## config.mk

```make
export PLATFORM = ihp-sg13g2
export DESIGN_NAME = pipe_hazard_ctrl
export DESIGN_NICKNAME = d
export VERILOG_FILES = /design/src/rtl/pipe_hazard_ctrl.sv
export SDC_FILE = /design/constraint.sdc
export NUM_CORES = 1
export LEC_CHECK = 0
export BUFFER_PORTS_ARGS = -buffer_cell sg13g2_buf_2
export CORE_AREA = 25 25 88 91
export CTS_CLUSTER_SIZE = 6
export DETAILED_ROUTE_END_ITERATION = 16
export DIE_AREA = 0 0 113 116
export PLACE_DENSITY = 0.9
export SLEW_MARGIN = 20
export SYNTH_ARGS = -nofsm -noshare
export SYNTH_HDL_FRONTEND = slang
export SYNTH_SLANG_ARGS = --single-unit
```

## constraint.sdc

```tcl
create_clock -name clk -period 1.57 [get_ports clk]
set_clock_uncertainty 0.15 [all_clocks]
set_input_delay 0.0785 -clock clk [delete_from_list [all_inputs] [get_ports clk]]
set_output_delay 0.0785 -clock clk [all_outputs]
set_load 0.005 [all_outputs]
```

## src/rtl/pipe_hazard_ctrl.sv

```systemverilog
// Pipeline hazard controller: operand forwarding, load-use/branch/memory-stall resolution and a memory-wait FSM.
// Optional performance counters are built only when HAZ_PERF_CNT_EN is defined.
//
// state    | meaning
// RUN      | pipeline flowing, no outstanding data-memory wait
// MEM_WAIT | data memory access stalled, counting wait cycles toward timeout
module pipe_hazard_ctrl #(
   parameter int WAIT_MAX = 15
) (
   input  logic       clk,
   input  logic       rst,
   input  logic [4:0] Rs1D,
   input  logic [4:0] Rs2D,
   input  logic [4:0] Rs1E,
   input  logic [4:0] Rs2E,
   input  logic [4:0] RdE,
   input  logic [4:0] RdM,
   input  logic [4:0] RdW,
   input  logic       ResultSrcE,
   input  logic       RegWriteM,
   input  logic       RegWriteW,
   input  logic       PCSrcE,
   input  logic       MemAccessM,
   input  logic       dmem_ready,
   output logic       StallF,
   output logic       StallD,
   output logic       StallE,
   output logic       StallM,
   output logic       FlushD,
   output logic       FlushE,
   output logic       FlushW,
   output logic [1:0] ForwardAE,
   output logic [1:0] ForwardBE,
   output logic       mem_wait,
   output logic       mem_timeout
`ifdef HAZ_PERF_CNT_EN
   ,
   output logic [31:0] stall_cycles,
   output logic [31:0] flush_events
`endif
);

   typedef enum logic {
      RUN      = 1'b0,
      MEM_WAIT = 1'b1
   } state_t;

   localparam logic [7:0] WMAX = 8'(WAIT_MAX);

   state_t     state;
   state_t     state_next;
   logic [7:0] wait_cnt;
   logic       timeout_q;
   logic       timeout_hit;
   logic       mem_stall;
   logic       lw_stall;
   logic       branch;

   // Gating with rst keeps every combinational output quiet during reset.
   assign mem_stall = ~rst & MemAccessM & ~dmem_ready;
   assign lw_stall  = ~rst & ResultSrcE & (RdE != 5'd0) & ((RdE == Rs1D) | (RdE == Rs2D));
   assign branch    = ~rst & PCSrcE;

   always_comb begin
      ForwardAE = 2'b00;
      ForwardBE = 2'b00;
      if (!rst) begin
         if (RegWriteM && (RdM != 5'd0) && (RdM == Rs1E))
            ForwardAE = 2'b10;
         else if (RegWriteW && (RdW != 5'd0) && (RdW == Rs1E))
            ForwardAE = 2'b01;
         if (RegWriteM && (RdM != 5'd0) && (RdM == Rs2E))
            ForwardBE = 2'b10;
         else if (RegWriteW && (RdW != 5'd0) && (RdW == Rs2E))
            ForwardBE = 2'b01;
      end
   end

   // A branch held in Execute by a memory stall flushes once the stall drops.
   always_comb begin
      StallF = 1'b0;
      StallD = 1'b0;
      StallE = 1'b0;
      StallM = 1'b0;
      FlushD = 1'b0;
      FlushE = 1'b0;
      FlushW = 1'b0;
      if (mem_stall) begin
         StallF = 1'b1;
         StallD = 1'b1;
         StallE = 1'b1;
         StallM = 1'b1;
         FlushW = 1'b1;
      end else if (branch) begin
         FlushD = 1'b1;
         FlushE = 1'b1;
      end else if (lw_stall) begin
         StallF = 1'b1;
         StallD = 1'b1;
         FlushE = 1'b1;
      end
   end

   always_comb begin
      state_next = state;
      case (state)
         RUN:      if (mem_stall)  state_next = MEM_WAIT;
         MEM_WAIT: if (!mem_stall) state_next = RUN;
         default:  state_next = RUN;
      endcase
   end

   always_ff @(posedge clk or posedge rst) begin
      if (rst) begin
         state     <= RUN;
         wait_cnt  <= 8'd0;
         timeout_q <= 1'b0;
      end else begin
         state     <= state_next;
         timeout_q <= timeout_q | timeout_hit;
         if ((state == RUN) && mem_stall)
            wait_cnt <= 8'd0;
         else if ((state == MEM_WAIT) && mem_stall && (wait_cnt != WMAX))
            wait_cnt <= wait_cnt + 8'd1;
      end
   end

   assign mem_wait = (state == MEM_WAIT);

   // Timeout shows in the same cycle whose increment brings wait_cnt to WAIT_MAX.
   assign timeout_hit = mem_wait & mem_stall & (wait_cnt == (WMAX - 8'd1));
   assign mem_timeout = timeout_q | timeout_hit;

`ifdef HAZ_PERF_CNT_EN
   always_ff @(posedge clk or posedge rst) begin
      if (rst) begin
         stall_cycles <= 32'd0;
         flush_events <= 32'd0;
      end else begin
         if (StallF) stall_cycles <= stall_cycles + 32'd1;
         if (FlushE) flush_events <= flush_events + 32'd1;
      end
   end
`endif

endmodule

```

==> results.txt, run 1 <==
----------------------------------------------------
[Placement]
  PortBufs ... 55
  Final GP Congestion ... between 0.6 and 0.7
  Instance area at placement ... 2260 um^2
  HPWL after detailed placement ... between 4 and 5 mm

[Cells and area]
  Diode insertion count for antenna repair ... 0
  Post-layout instance area ... 2290 um^2
  Layout area overhead ... 27.6%
  Share of layout cells above drive strength 1 ... about a third
  Most frequent cells in the layout ... buf_2 (58), xor2_1 (20), o21ai_1 (12)
  Fin nets ... between 200 and 250
  Most common cell after layout, fill and taps aside ... buf_2

[Worst hold path]
  Hold/Removal Path Class ... input pin to flop
  Worst hold path stage count ... 4
  Startpoint of the tightest hold check path ... dmem_ready
  Worst Hold End ... mem_wait

[Clock network]
  Postcts setup bufs ... 0
  Post-cts resize count ... 0
  Maximum root-to-sink buffer count ... 2
  CTS clk-pin slew, worst paths ... 0.05 ns
  Sink count of the clock tree ... 10
  Cell chosen for the clock root ... buf_2
  CTS Buf Count ... 3
  Clock H-tree levels ... 1
  Clock latency at the later pin of the worst-skew pair ... 0.16 ns
  Clock tree from TritonCTS ... built
  Number of hold-repair buffers added at the cts stage ... 0

[Drt]
  Average vias per placed instance ... 5.72
  Average wire length per cell after detail routing ... 25.9 um
  Number of design rule violations left after detail routing ... 0
  Number of nets with antenna violations after detailed routing ... 0
  Violation count after the first detailed-route iteration ... approximately 60
  Total via count in the routed design ... roughly 1100
  Number of search-and-repair iterations in the first detailed-routing pass ... 4
  Total wire length ... between 4 and 5 mm

[STA]
  Fin crit share ... about 82%
  Worst slew margin relative to its limit ... between 90% and 100%
  Unrepaired setup endpoints after global routing ... false
  Pin slew with the least headroom to its limit ... roughly 0.23 ns
  Final setup viols ... 0
  Max Clock Freq ... 774 MHz
  Clock period minus worst slack ... between 1 and 1.5 ns
  Total negative slack ... 0 ns
  Final count of pins violating max slew ... 0
  Max-fanout violation count ... 0
  Final Hold Fails ... 0

[Synth]
  Post-Syn Nets ... 175
  Main combinational cell family by area after synthesis ... simple AND/OR/NAND/NOR gates
  Sequential fraction of the synthesis area ... 27.3%
  Netlist area before placement ... between 1500 and 2000 um^2
  Xor/xnor share of the synthesized area ... about a quarter
  Fraction of the mapped netlist area in compound gates ... between 10% and 20%
  Portion of netlist area occupied by mux cells ... 0%
  Total of warnings raised by yosys ... 1
  Basic-gate share of the synthesized area counting and, or, nand and nor cells ... 29.8%
  Synthesized flop and latch total ... 10
  Unique masters post-synth ... 28
  Synthesized netlist cell count ... about 130
  Avg Cell Area, Syn ... roughly 14 um^2

[Die]
  Boundary pin count ... 56
  Cell Rows ... 17
  Initial core utilization ... between 40% and 50%
  Total number of tap cells ... 0
  Full die area ... approximately 13000 um^2
  Die width ... ~110 um
  CORE AREA ... between 4000 and 5000 um^2
  Vert. Die Dim ... approximately 120 um

[Critical path]
  Worst endpoint required time ... ~1.3 ns
  Crit Path Class ... flop to primary output
  Kind of capture point of the worst setup path ... primary output
  Startpoint kind of the worst setup timing path ... flop
  Arr. time, crit path ... 1.06 ns
  Internal reg-to-reg setup slack ... ~0.41 ns
  Startpoint of the worst register-to-register path ... wait_cnt[2]
  Crit Path Max Fanout ... 7
  Endpoint of the most critical register-to-register path ... wait_cnt[7]
  Worst Reg2Reg Path Length in Cells ... 4

[GRT]
  Wire length of the first global-routing pass ... about 7.5 mm
  GR Overflow Total ... 0
  Initial antenna violation count ... 0
  Pin count of the biggest net entering global routing ... 9
  Total track usage ... 5.17%
  Vias in the first global route ... ~1100

[Power]
  Cell leakage power ... between 100 and 150 nW
  Worst vdd rail ir drop ... approximately 1500 uV
  Power density over cell area ... slightly below 300 nW/um^2

[Flow run]
  Max capacitance violation total ... 0

[Outcome]
  Outcome ... finished clean

----------------------------------------------------
[kinds of logic (layout without fill, tap and decap cells)]
kind of cell	after synthesis	count (layout)
XOR/XNOR	30	30
AO/OA/AOI/OAI	23	23
AND/OR/NAND/NOR	54	54
flip-flops	10	10
buffers and inverters	15	72
[state kept, by name, summed over array words and instances, names as in the netlist]
signal	flops
wait_cnt	8
mem_wait	1
timeout_q	1
[cells in the mapped netlist]
master | n | area (um^2)
a21o_1 | 2 | 25.4
a21oi_1 | 8 | 72.6
a22oi_1 | 1 | 10.8
and2_1 | 6 | 54.4
and3_1 | 1 | 12.7
and4_1 | 1 | 14.5
buf_1 | 3 | 21.8
buf_4 | 1 | 14.5
buf_8 | 1 | 23.6
dfrbpq_1 | 10 | 490
inv_1 | 9 | 49.0
inv_2 | 1 | 7.26
nand2_1 | 3 | 21.8
nand2_2 | 1 | 10.9
nand2b_1 | 4 | 36.3
nand3_1 | 8 | 72.6
nand3b_1 | 1 | 12.7
nand4_1 | 2 | 21.8
nor2_1 | 3 | 21.8
nor2b_1 | 2 | 18.1
nor3_1 | 8 | 72.6
nor4_1 | 9 | 98.0
o21ai_1 | 12 | 109
or2_1 | 1 | 9.07
or3_1 | 1 | 12.7
or4_1 | 3 | 43.5
xnor2_1 | 10 | 145
xor2_1 | 20 | 290
[worst max path at each step]
| stage | slack [ns] | end | startpoint | cells past startpoint |
|---|---|---|---|---|
| after floorplan | 0.47 | wait_cnt[7] | wait_cnt[2] | 5 |
| final | 0.28 | mem_timeout | wait_cnt[4] | 5 |
| after detailed placement | 0.42 | wait_cnt[7] | wait_cnt[2] | 4 |
| after CTS | 0.26 | mem_timeout | wait_cnt[4] | 5 |
| after global placement | 0.45 | wait_cnt[7] | wait_cnt[1] | 4 |
| after global routing | 0.17 | mem_timeout | wait_cnt[4] | 5 |
[per-layer routing]
metal	routed length [um]	GRT usage (%)	up-vias
Metal1	-	-	580
Metal2	2470	11.8	475
Metal3	2330	9.13	27
Metal5	0	0	-
Metal4	97	0	0
[area by class of cell]
cell class | count | area, um^2
multi-input cells | 107 | 1190
flip-flops and latches | 10 | 490
fillers | 237 | 1720
inverters | 10 | 56.2
clock buffers | 3 | 27.2
repair buffers | 59 | 528
[power by group]
part / internal (mW) / total, mW / switching (mW)
clock network: 0.0381 / 0.0919 / 0.0537
logic: 0.0880 / 0.167 / 0.0785
registers: 0.382 / 0.409 / 0.0266
total: 0.508 / 0.667 / 0.159
[through the flow]
step	setup WS, ns	power (mW)	hold slack, ns	util (%)	cells
after floorplan	0.473	0.502	0.0792	-	132
after global placement	0.451	0.573	0.133	56.4	186
after detailed placement	0.422	0.579	0.133	56.4	186
after CTS	0.265	0.667	0.0203	57.1	189
after global routing	0.166	0.702	0.0272	57.1	189
final	0.277	0.667	0.0293	57.1	189
[worst max-delay path, stage by stage (launching register included)]
cell and delay [ns]:
dfrbpq_1 0.24, nand2b_1 0.14, nor4_1 0.18, nand2_1 0.12, o21ai_1 0.12, buf_2 0.11
Power figures use the tool's default switching activity.
==> run 2: changes to the inputs <==
--- a/config.mk
+++ b/config.mk
@@ -5,12 +5,13 @@
 export SDC_FILE = /design/constraint.sdc
 export NUM_CORES = 1
 export LEC_CHECK = 0
+export ABC_AREA = 1
 export BUFFER_PORTS_ARGS = -buffer_cell sg13g2_buf_2
-export CORE_AREA = 25 25 88 91
+export CORE_MARGIN = 25
+export CORE_UTILIZATION = 43
 export CTS_CLUSTER_SIZE = 6
 export DETAILED_ROUTE_END_ITERATION = 16
-export DIE_AREA = 0 0 113 116
-export PLACE_DENSITY = 0.9
+export PLACE_DENSITY = 0.89
 export SLEW_MARGIN = 20
 export SYNTH_ARGS = -nofsm -noshare
 export SYNTH_HDL_FRONTEND = slang
==> constraint.sdc (replaced) <==
create_clock -name clk -period 1.13 [get_ports clk]
set_clock_uncertainty 0.15 [all_clocks]
set_input_delay 0.0565 -clock clk [delete_from_list [all_inputs] [get_ports clk]]
set_output_delay 0.0565 -clock clk [all_outputs]
set_load 0.005 [all_outputs]
==> results.txt, run 2 <==
----------------------------------------------------
[Synth]
  Top cell types by occurrence after synthesis ... nand2_1 (20), xnor2_1 (17), inv_1 (15), xor2_1 (14), nor2_1 (12)
  Top cells by area, synth ... dfrbpq_1 (27%), xnor2_1 (14%), xor2_1 (11%)
  Avg Cell Area, Syn ... between 10 and 15 um^2
  Netlist area before placement ... 1790 um^2
  Unique masters post-synth ... 23
  Sequential fraction of the synthesis area ... between 20% and 30%
  Cell type with the largest total area after synthesis ... dfrbpq_1
  Post-Syn Nets ... between 150 and 200
  Synthesized flop and latch total ... 10
  Most instantiated flip-flop cell in the synthesis netlist ... dfrbpq_1
  Synthesized netlist cell count ... between 100 and 150
  Top-area cell type share of the netlist area ... 27.4%
  Dominant cell by count in the synthesized netlist ... nand2_1
  Total of warnings raised by yosys ... 1

[Critical path]
  Crit Path Class ... flop to primary output
  Worst endpoint required time ... 0.92 ns
  Arr. time, crit path ... around 0.9 ns
  Startpoint kind of the worst setup timing path ... flop
  Crit Path Max Fanout ... 3
  Kind of capture point of the worst setup path ... primary output

[Drt]
  Total via count in the routed design ... 1120
  Average vias per placed instance ... between 5 and 6
  Total wire length ... slightly below 5 mm
  Number of search-and-repair iterations in the first detailed-routing pass ... 4
  Average wire length per cell after detail routing ... ~23 um
  Violation count after the first detailed-route iteration ... between 80 and 90
  Number of nets with antenna violations after detailed routing ... 0
  Number of design rule violations left after detail routing ... 0

[STA]
  Unrepaired setup endpoints after global routing ... true
  Total negative slack ... 0 ns
  Fin crit share ... a little over nine tenths
  Worst slew margin relative to its limit ... 93.7%
  Final setup viols ... 0
  Clock period minus worst slack ... 1.09 ns
  Final Hold Fails ... 0
  Pin slew with the least headroom to its limit ... 0.157 ns
  Max-fanout violation count ... 0
  Max Clock Freq ... between 900 and 1000 MHz
  Final count of pins violating max slew ... 0

[GRT]
  Vias in the first global route ... roughly 1100
  Pin count of the biggest net entering global routing ... 9
  Total track usage ... between 5 and 6%
  GR Overflow Total ... 0
  Wire length of the first global-routing pass ... approximately 7 mm
  Initial antenna violation count ... 0

[Cells and area]
  Share of layout cells above drive strength 1 ... 38.3%
  Layout area overhead ... 35.6%
  Most frequent cells in the layout ... buf_2 (59), nand2_1 (19), xnor2_1 (17)
  Fin nets ... between 200 and 300
  Largest register FFs ... 8
  Diode insertion count for antenna repair ... 0
  Core utilization of the finished layout ... 62.8%
  Most flop-heavy register ... wait_cnt
  Most common cell after layout, fill and taps aside ... buf_2

[Placement]
  PortBufs ... between 50 and 60
  HPWL after detailed placement ... between 4 and 5 mm
  Final GP Congestion ... 0.589

[Die]
  Vert. Die Dim ... between 100 and 150 um
  Initial core utilization ... between 40% and 50%
  Cell Rows ... 16
  Total number of tap cells ... 0
  Die width ... between 100 and 150 um
  CORE AREA ... 3860 um^2
  Boundary pin count ... 56
  Full die area ... 13100 um^2

[Clock network]
  Clock H-tree levels ... 1
  Sink count of the clock tree ... 10
  CTS Buf Count ... 3
  CTS clk-pin slew, worst paths ... 0.06 ns
  Clock latency at the later pin of the worst-skew pair ... 0.16 ns
  Cell chosen for the clock root ... buf_2
  Maximum root-to-sink buffer count ... 2
  Clock tree from TritonCTS ... built
  Number of hold-repair buffers added at the cts stage ... 0

[Power]
  Worst vdd rail ir drop ... between 5000 and 6000 uV
  Cell leakage power ... 102 nW
  Power density over cell area ... slightly below 400 nW/um^2

[Worst hold path]
  Hold/Removal Path Class ... input pin to flop

[Outcome]
  Outcome ... finished clean

[Flow run]
  Max capacitance violation total ... 0

----------------------------------------------------
[run 2: timing repair]
item	CTS	global route
setup buffers	1	9
pin swaps	0	2
endpoints found under the setup margin	1	7
gates resized for setup	4	8
gates cloned	0	0
[run 2: layout make-up]
| class | count | area [um^2] |
|---|---|---|
| Clock buffer | 3 | 27.2 |
| Fill cell | 222 | 1440 |
| Inverter | 20 | 127 |
| Multi-Input combinational cell | 112 | 1160 |
| Sequential cell | 10 | 503 |
| Timing Repair Buffer | 69 | 602 |
[run 2: through the flow]
step,area [um^2],power (mW),std cells,hold WS (ns),worst slack [ns]
detailed placement,2300,0.802,201,0.139,0.0544
global route,2420,0.987,214,0.0484,-0.0518
global placement,2300,0.796,201,0.135,0.0947
floorplan,1790,0.695,145,-0.00879,0.157
CTS,2340,0.924,205,0.0351,0.0137
finish,2420,0.941,214,0.0425,0.0418
[run 2: path summary, 6_finish.rpt]
| kind | start | end | slack, ns | depth (start not counted) |
|---|---|---|---|---|
| hold / removal | rst | mem_wait | 0.04 | 3 |
| setup / recovery | wait_cnt[7] | mem_timeout | 0.04 | 6 |
| min in group asynchronous | rst | wait_cnt[3] | 0.13 | 3 |
| setup reg to reg | wait_cnt[0] | wait_cnt[5] | 0.05 | 6 |
| hold reg to reg | timeout_q | timeout_q | 0.16 | 1 |
| max in group asynchronous | rst | wait_cnt[5] | 0.49 | 4 |
[run 2: critical path, stage by stage, from the launching register on]
cell and delay [ns]:
dfrbpq_2 0.21, nor3_2 0.09, nand2b_1 0.10, inv_2 0.05, nand4_1 0.11, nand2b_1 0.08, buf_2 0.09
[run 2: report_power, final]
group / switching [mW] / total [mW] / internal (mW)
sequential: 0.0273 / 0.563 / 0.536
combinational: 0.121 / 0.255 / 0.135
clock: 0.0703 / 0.123 / 0.0528
[run 2: kinds of logic after synthesis]
logic type | share of synthesized area, %
buf+inv | 8.02
simple gates | 30.8
xor+xnor | 25.2
compound gates | 8.63
flops | 27.4
[run 2: routing by layer]
layer   GRT usage [%]  wire length, um  up-vias
Metal5              0                0        -
Metal4              0              102        0
Metal3           8.22             2210       20
Metal2           12.4             2590      498
Metal1              -                -      602
==> run 3: changes to the inputs <==
--- a/config.mk
+++ b/config.mk
@@ -5,13 +5,12 @@
 export SDC_FILE = /design/constraint.sdc
 export NUM_CORES = 1
 export LEC_CHECK = 0
-export ABC_AREA = 1
 export BUFFER_PORTS_ARGS = -buffer_cell sg13g2_buf_2
-export CORE_MARGIN = 25
-export CORE_UTILIZATION = 43
+export CORE_AREA = 25 25 88 91
 export CTS_CLUSTER_SIZE = 6
 export DETAILED_ROUTE_END_ITERATION = 16
-export PLACE_DENSITY = 0.89
+export DIE_AREA = 0 0 113 116
+export PLACE_DENSITY = 0.9
 export SLEW_MARGIN = 20
 export SYNTH_ARGS = -nofsm -noshare
 export SYNTH_HDL_FRONTEND = slang
==> constraint.sdc (replaced) <==
create_clock -name clk -period 1.21 [get_ports clk]
set_clock_uncertainty 0.15 [all_clocks]
set_input_delay 0.0605 -clock clk [delete_from_list [all_inputs] [get_ports clk]]
set_output_delay 0.0605 -clock clk [all_outputs]
set_load 0.005 [all_outputs]
==> results.txt, run 3 (synthesized netlist as in run 1, its figures left out) <==
----------------------------------------------------
[Cells and area]
  Largest register FFs ... 8
  Most flop-heavy register ... wait_cnt
  Core utilization of the finished layout ... between 50% and 60%
  Most common cell after layout, fill and taps aside ... buf_2
  Diode insertion count for antenna repair ... 0
  Layout area overhead ... 33.1%
  Fin nets ... 244
  Most frequent cells in the layout ... buf_2 (58), xor2_1 (20), buf_1 (14)
  Fill cell count ... between 200 and 250
  Post-layout instance area ... 2390 um^2
  Share of layout cells above drive strength 1 ... around 34%
  Non-filler cells in the finished layout ... approximately 200

[Die]
  CORE AREA ... 4010 um^2
  Cell Rows ... 17
  Boundary pin count ... 56
  Initial core utilization ... between 40% and 50%
  Total number of tap cells ... 0
  Full die area ... 13100 um^2
  Vert. Die Dim ... roughly 120 um
  Die width ... approximately 110 um

[GRT]
  Total track usage ... 5.43%
  GR Overflow Total ... 0
  Vias in the first global route ... around 1200
  Initial antenna violation count ... 0
  Wire length of the first global-routing pass ... slightly below 8 mm
  Pin count of the biggest net entering global routing ... 9

[STA]
  Clock period minus worst slack ... between 1 and 1.5 ns
  Max-fanout violation count ... 0
  Worst Hold Margin ... approximately 0.06 ns
  Smallest setup slack after layout ... roughly 0.021 ns
  Unrepaired setup endpoints after global routing ... true
  Worst slew margin relative to its limit ... between 90% and 100%
  Final count of pins violating max slew ... 0
  Final Hold Fails ... 0
  Pin slew with the least headroom to its limit ... 0.219 ns
  Final setup viols ... 0
  Max Clock Freq ... 841 MHz
  Fin crit share ... between 90% and 100%

[Drt]
  Total via count in the routed design ... between 1000 and 1500
  Number of nets with antenna violations after detailed routing ... 0
  Total wire length ... 5.24 mm
  Average vias per placed instance ... roughly 5.7
  Number of search-and-repair iterations in the first detailed-routing pass ... 4
  Violation count after the first detailed-route iteration ... just under 80
  Number of design rule violations left after detail routing ... 0
  Average wire length per cell after detail routing ... between 20 and 30 um

[Clock network]
  Clock latency at the later pin of the worst-skew pair ... approximately 0.16 ns
  CTS Buf Count ... 3
  Clock tree from TritonCTS ... built
  Clock H-tree levels ... 1
  Sink count of the clock tree ... 10
  CTS clk-pin slew, worst paths ... ~0.060 ns
  Maximum root-to-sink buffer count ... 2
  Cell chosen for the clock root ... buf_2

[Critical path]
  Startpoint kind of the worst setup timing path ... flop
  Crit Path Max Fanout ... 3
  Worst endpoint required time ... 1.00 ns
  Internal reg-to-reg setup slack ... roughly 0.1 ns
  Startpoint of the worst register-to-register path ... wait_cnt[0]
  Kind of capture point of the worst setup path ... primary output
  Worst Reg2Reg Path Length in Cells ... 4
  Endpoint of the most critical register-to-register path ... wait_cnt[7]
  Crit Path Class ... flop to primary output
  Arr. time, crit path ... 0.98 ns

[Power]
  Worst vdd rail ir drop ... 5390 uV
  Power density over cell area ... between 300 and 400 nW/um^2
  Cell leakage power ... about 110 nW

[Worst hold path]
  Startpoint of the tightest hold check path ... dmem_ready
  Worst hold path stage count ... 4
  Hold/Removal Path Class ... input pin to flop
  Worst Hold End ... mem_wait

[Flow run]
  Max capacitance violation total ... 0

[Outcome]
  Outcome ... finished clean

[Placement]
  PortBufs ... 55
  Instance area at placement ... 2290 um^2
  HPWL after detailed placement ... around 4.5 mm
  Placed Instances ... 190
  Final GP Congestion ... roughly 0.58
  Setup slack after placement ... about 0.12 ns

----------------------------------------------------
## run 3: changes by cell type in the layout (fill, tap and decap cells not counted), sizes merged, moves of 3 or more
cell,before,now
a21oi,11,8
and2,2,6
inv,20,10
nand2,22,4
nor2,15,3
nor4,2,9
o21ai,4,12
or4,0,3
xnor2,17,10
xor2,14,20
## run 3: routing by layer
| metal | part of all wire [%] | wire, um | track usage [%] | vias up |
|---|---|---|---|---|
| Metal5 | 0 | 0 | 0 | - |
| Metal4 | 2.6 | 135 | 0.176 | 0 |
| Metal3 | 46 | 2430 | 9.21 | 23 |
| Metal2 | 51 | 2680 | 12.7 | 501 |
| Metal1 | - | - | - | 603 |
## run 3: how the worst max path moves through the flow
stage / depth (start not counted) / startpoint / end / slack [ns]
floorplan: 5 / wait_cnt[2] / wait_cnt[7] / 0.11
global placement: 4 / wait_cnt[2] / wait_cnt[7] / 0.15
detailed placement: 4 / wait_cnt[0] / wait_cnt[7] / 0.12
CTS: 5 / wait_cnt[5] / mem_timeout / 0.02
global route: 5 / wait_cnt[6] / mem_timeout / -0.05
finish: 5 / wait_cnt[6] / mem_timeout / 0.02
## run 3: where the power goes
part	total (mW)	internal, mW	switching, mW
combinational	0.224	0.118	0.106
clock	0.121	0.0495	0.0717
sequential	0.533	0.499	0.0337
## run 3: cell type report
cell class / count / area (um^2) / share of cell area [%]
clock buffer: 3 / 27.2 / 1.14
inverter: 10 / 56.2 / 2.36
multi-input combinational: 107 / 1200 / 50.4
sequential: 10 / 499 / 20.9
timing repair buffer: 69 / 601 / 25.2
## run 3: per-stage QoR
step | setup TNS [ns] | power [mW]
finish | 0 | 0.878
global route | -0.0524 | 0.922
CTS | 0 | 0.870
detailed placement | 0 | 0.753
global placement | 0 | 0.745
floorplan | 0 | 0.651
## run 3: worst max-delay path: stages (launching register included)
cell and delay, ns:
dfrbpq_2 0.20, or2_1 0.13, nor4_2 0.16, nand2_1 0.10
o21ai_1 0.12, buf_2 0.11
## run 3: timing repair
item,CTS,global route
gates cloned,0,0
resized for setup,2,5
setup buffers,1,5
hold buffers,0,0
setup endpoints to repair,1,4
pin swaps,0,4
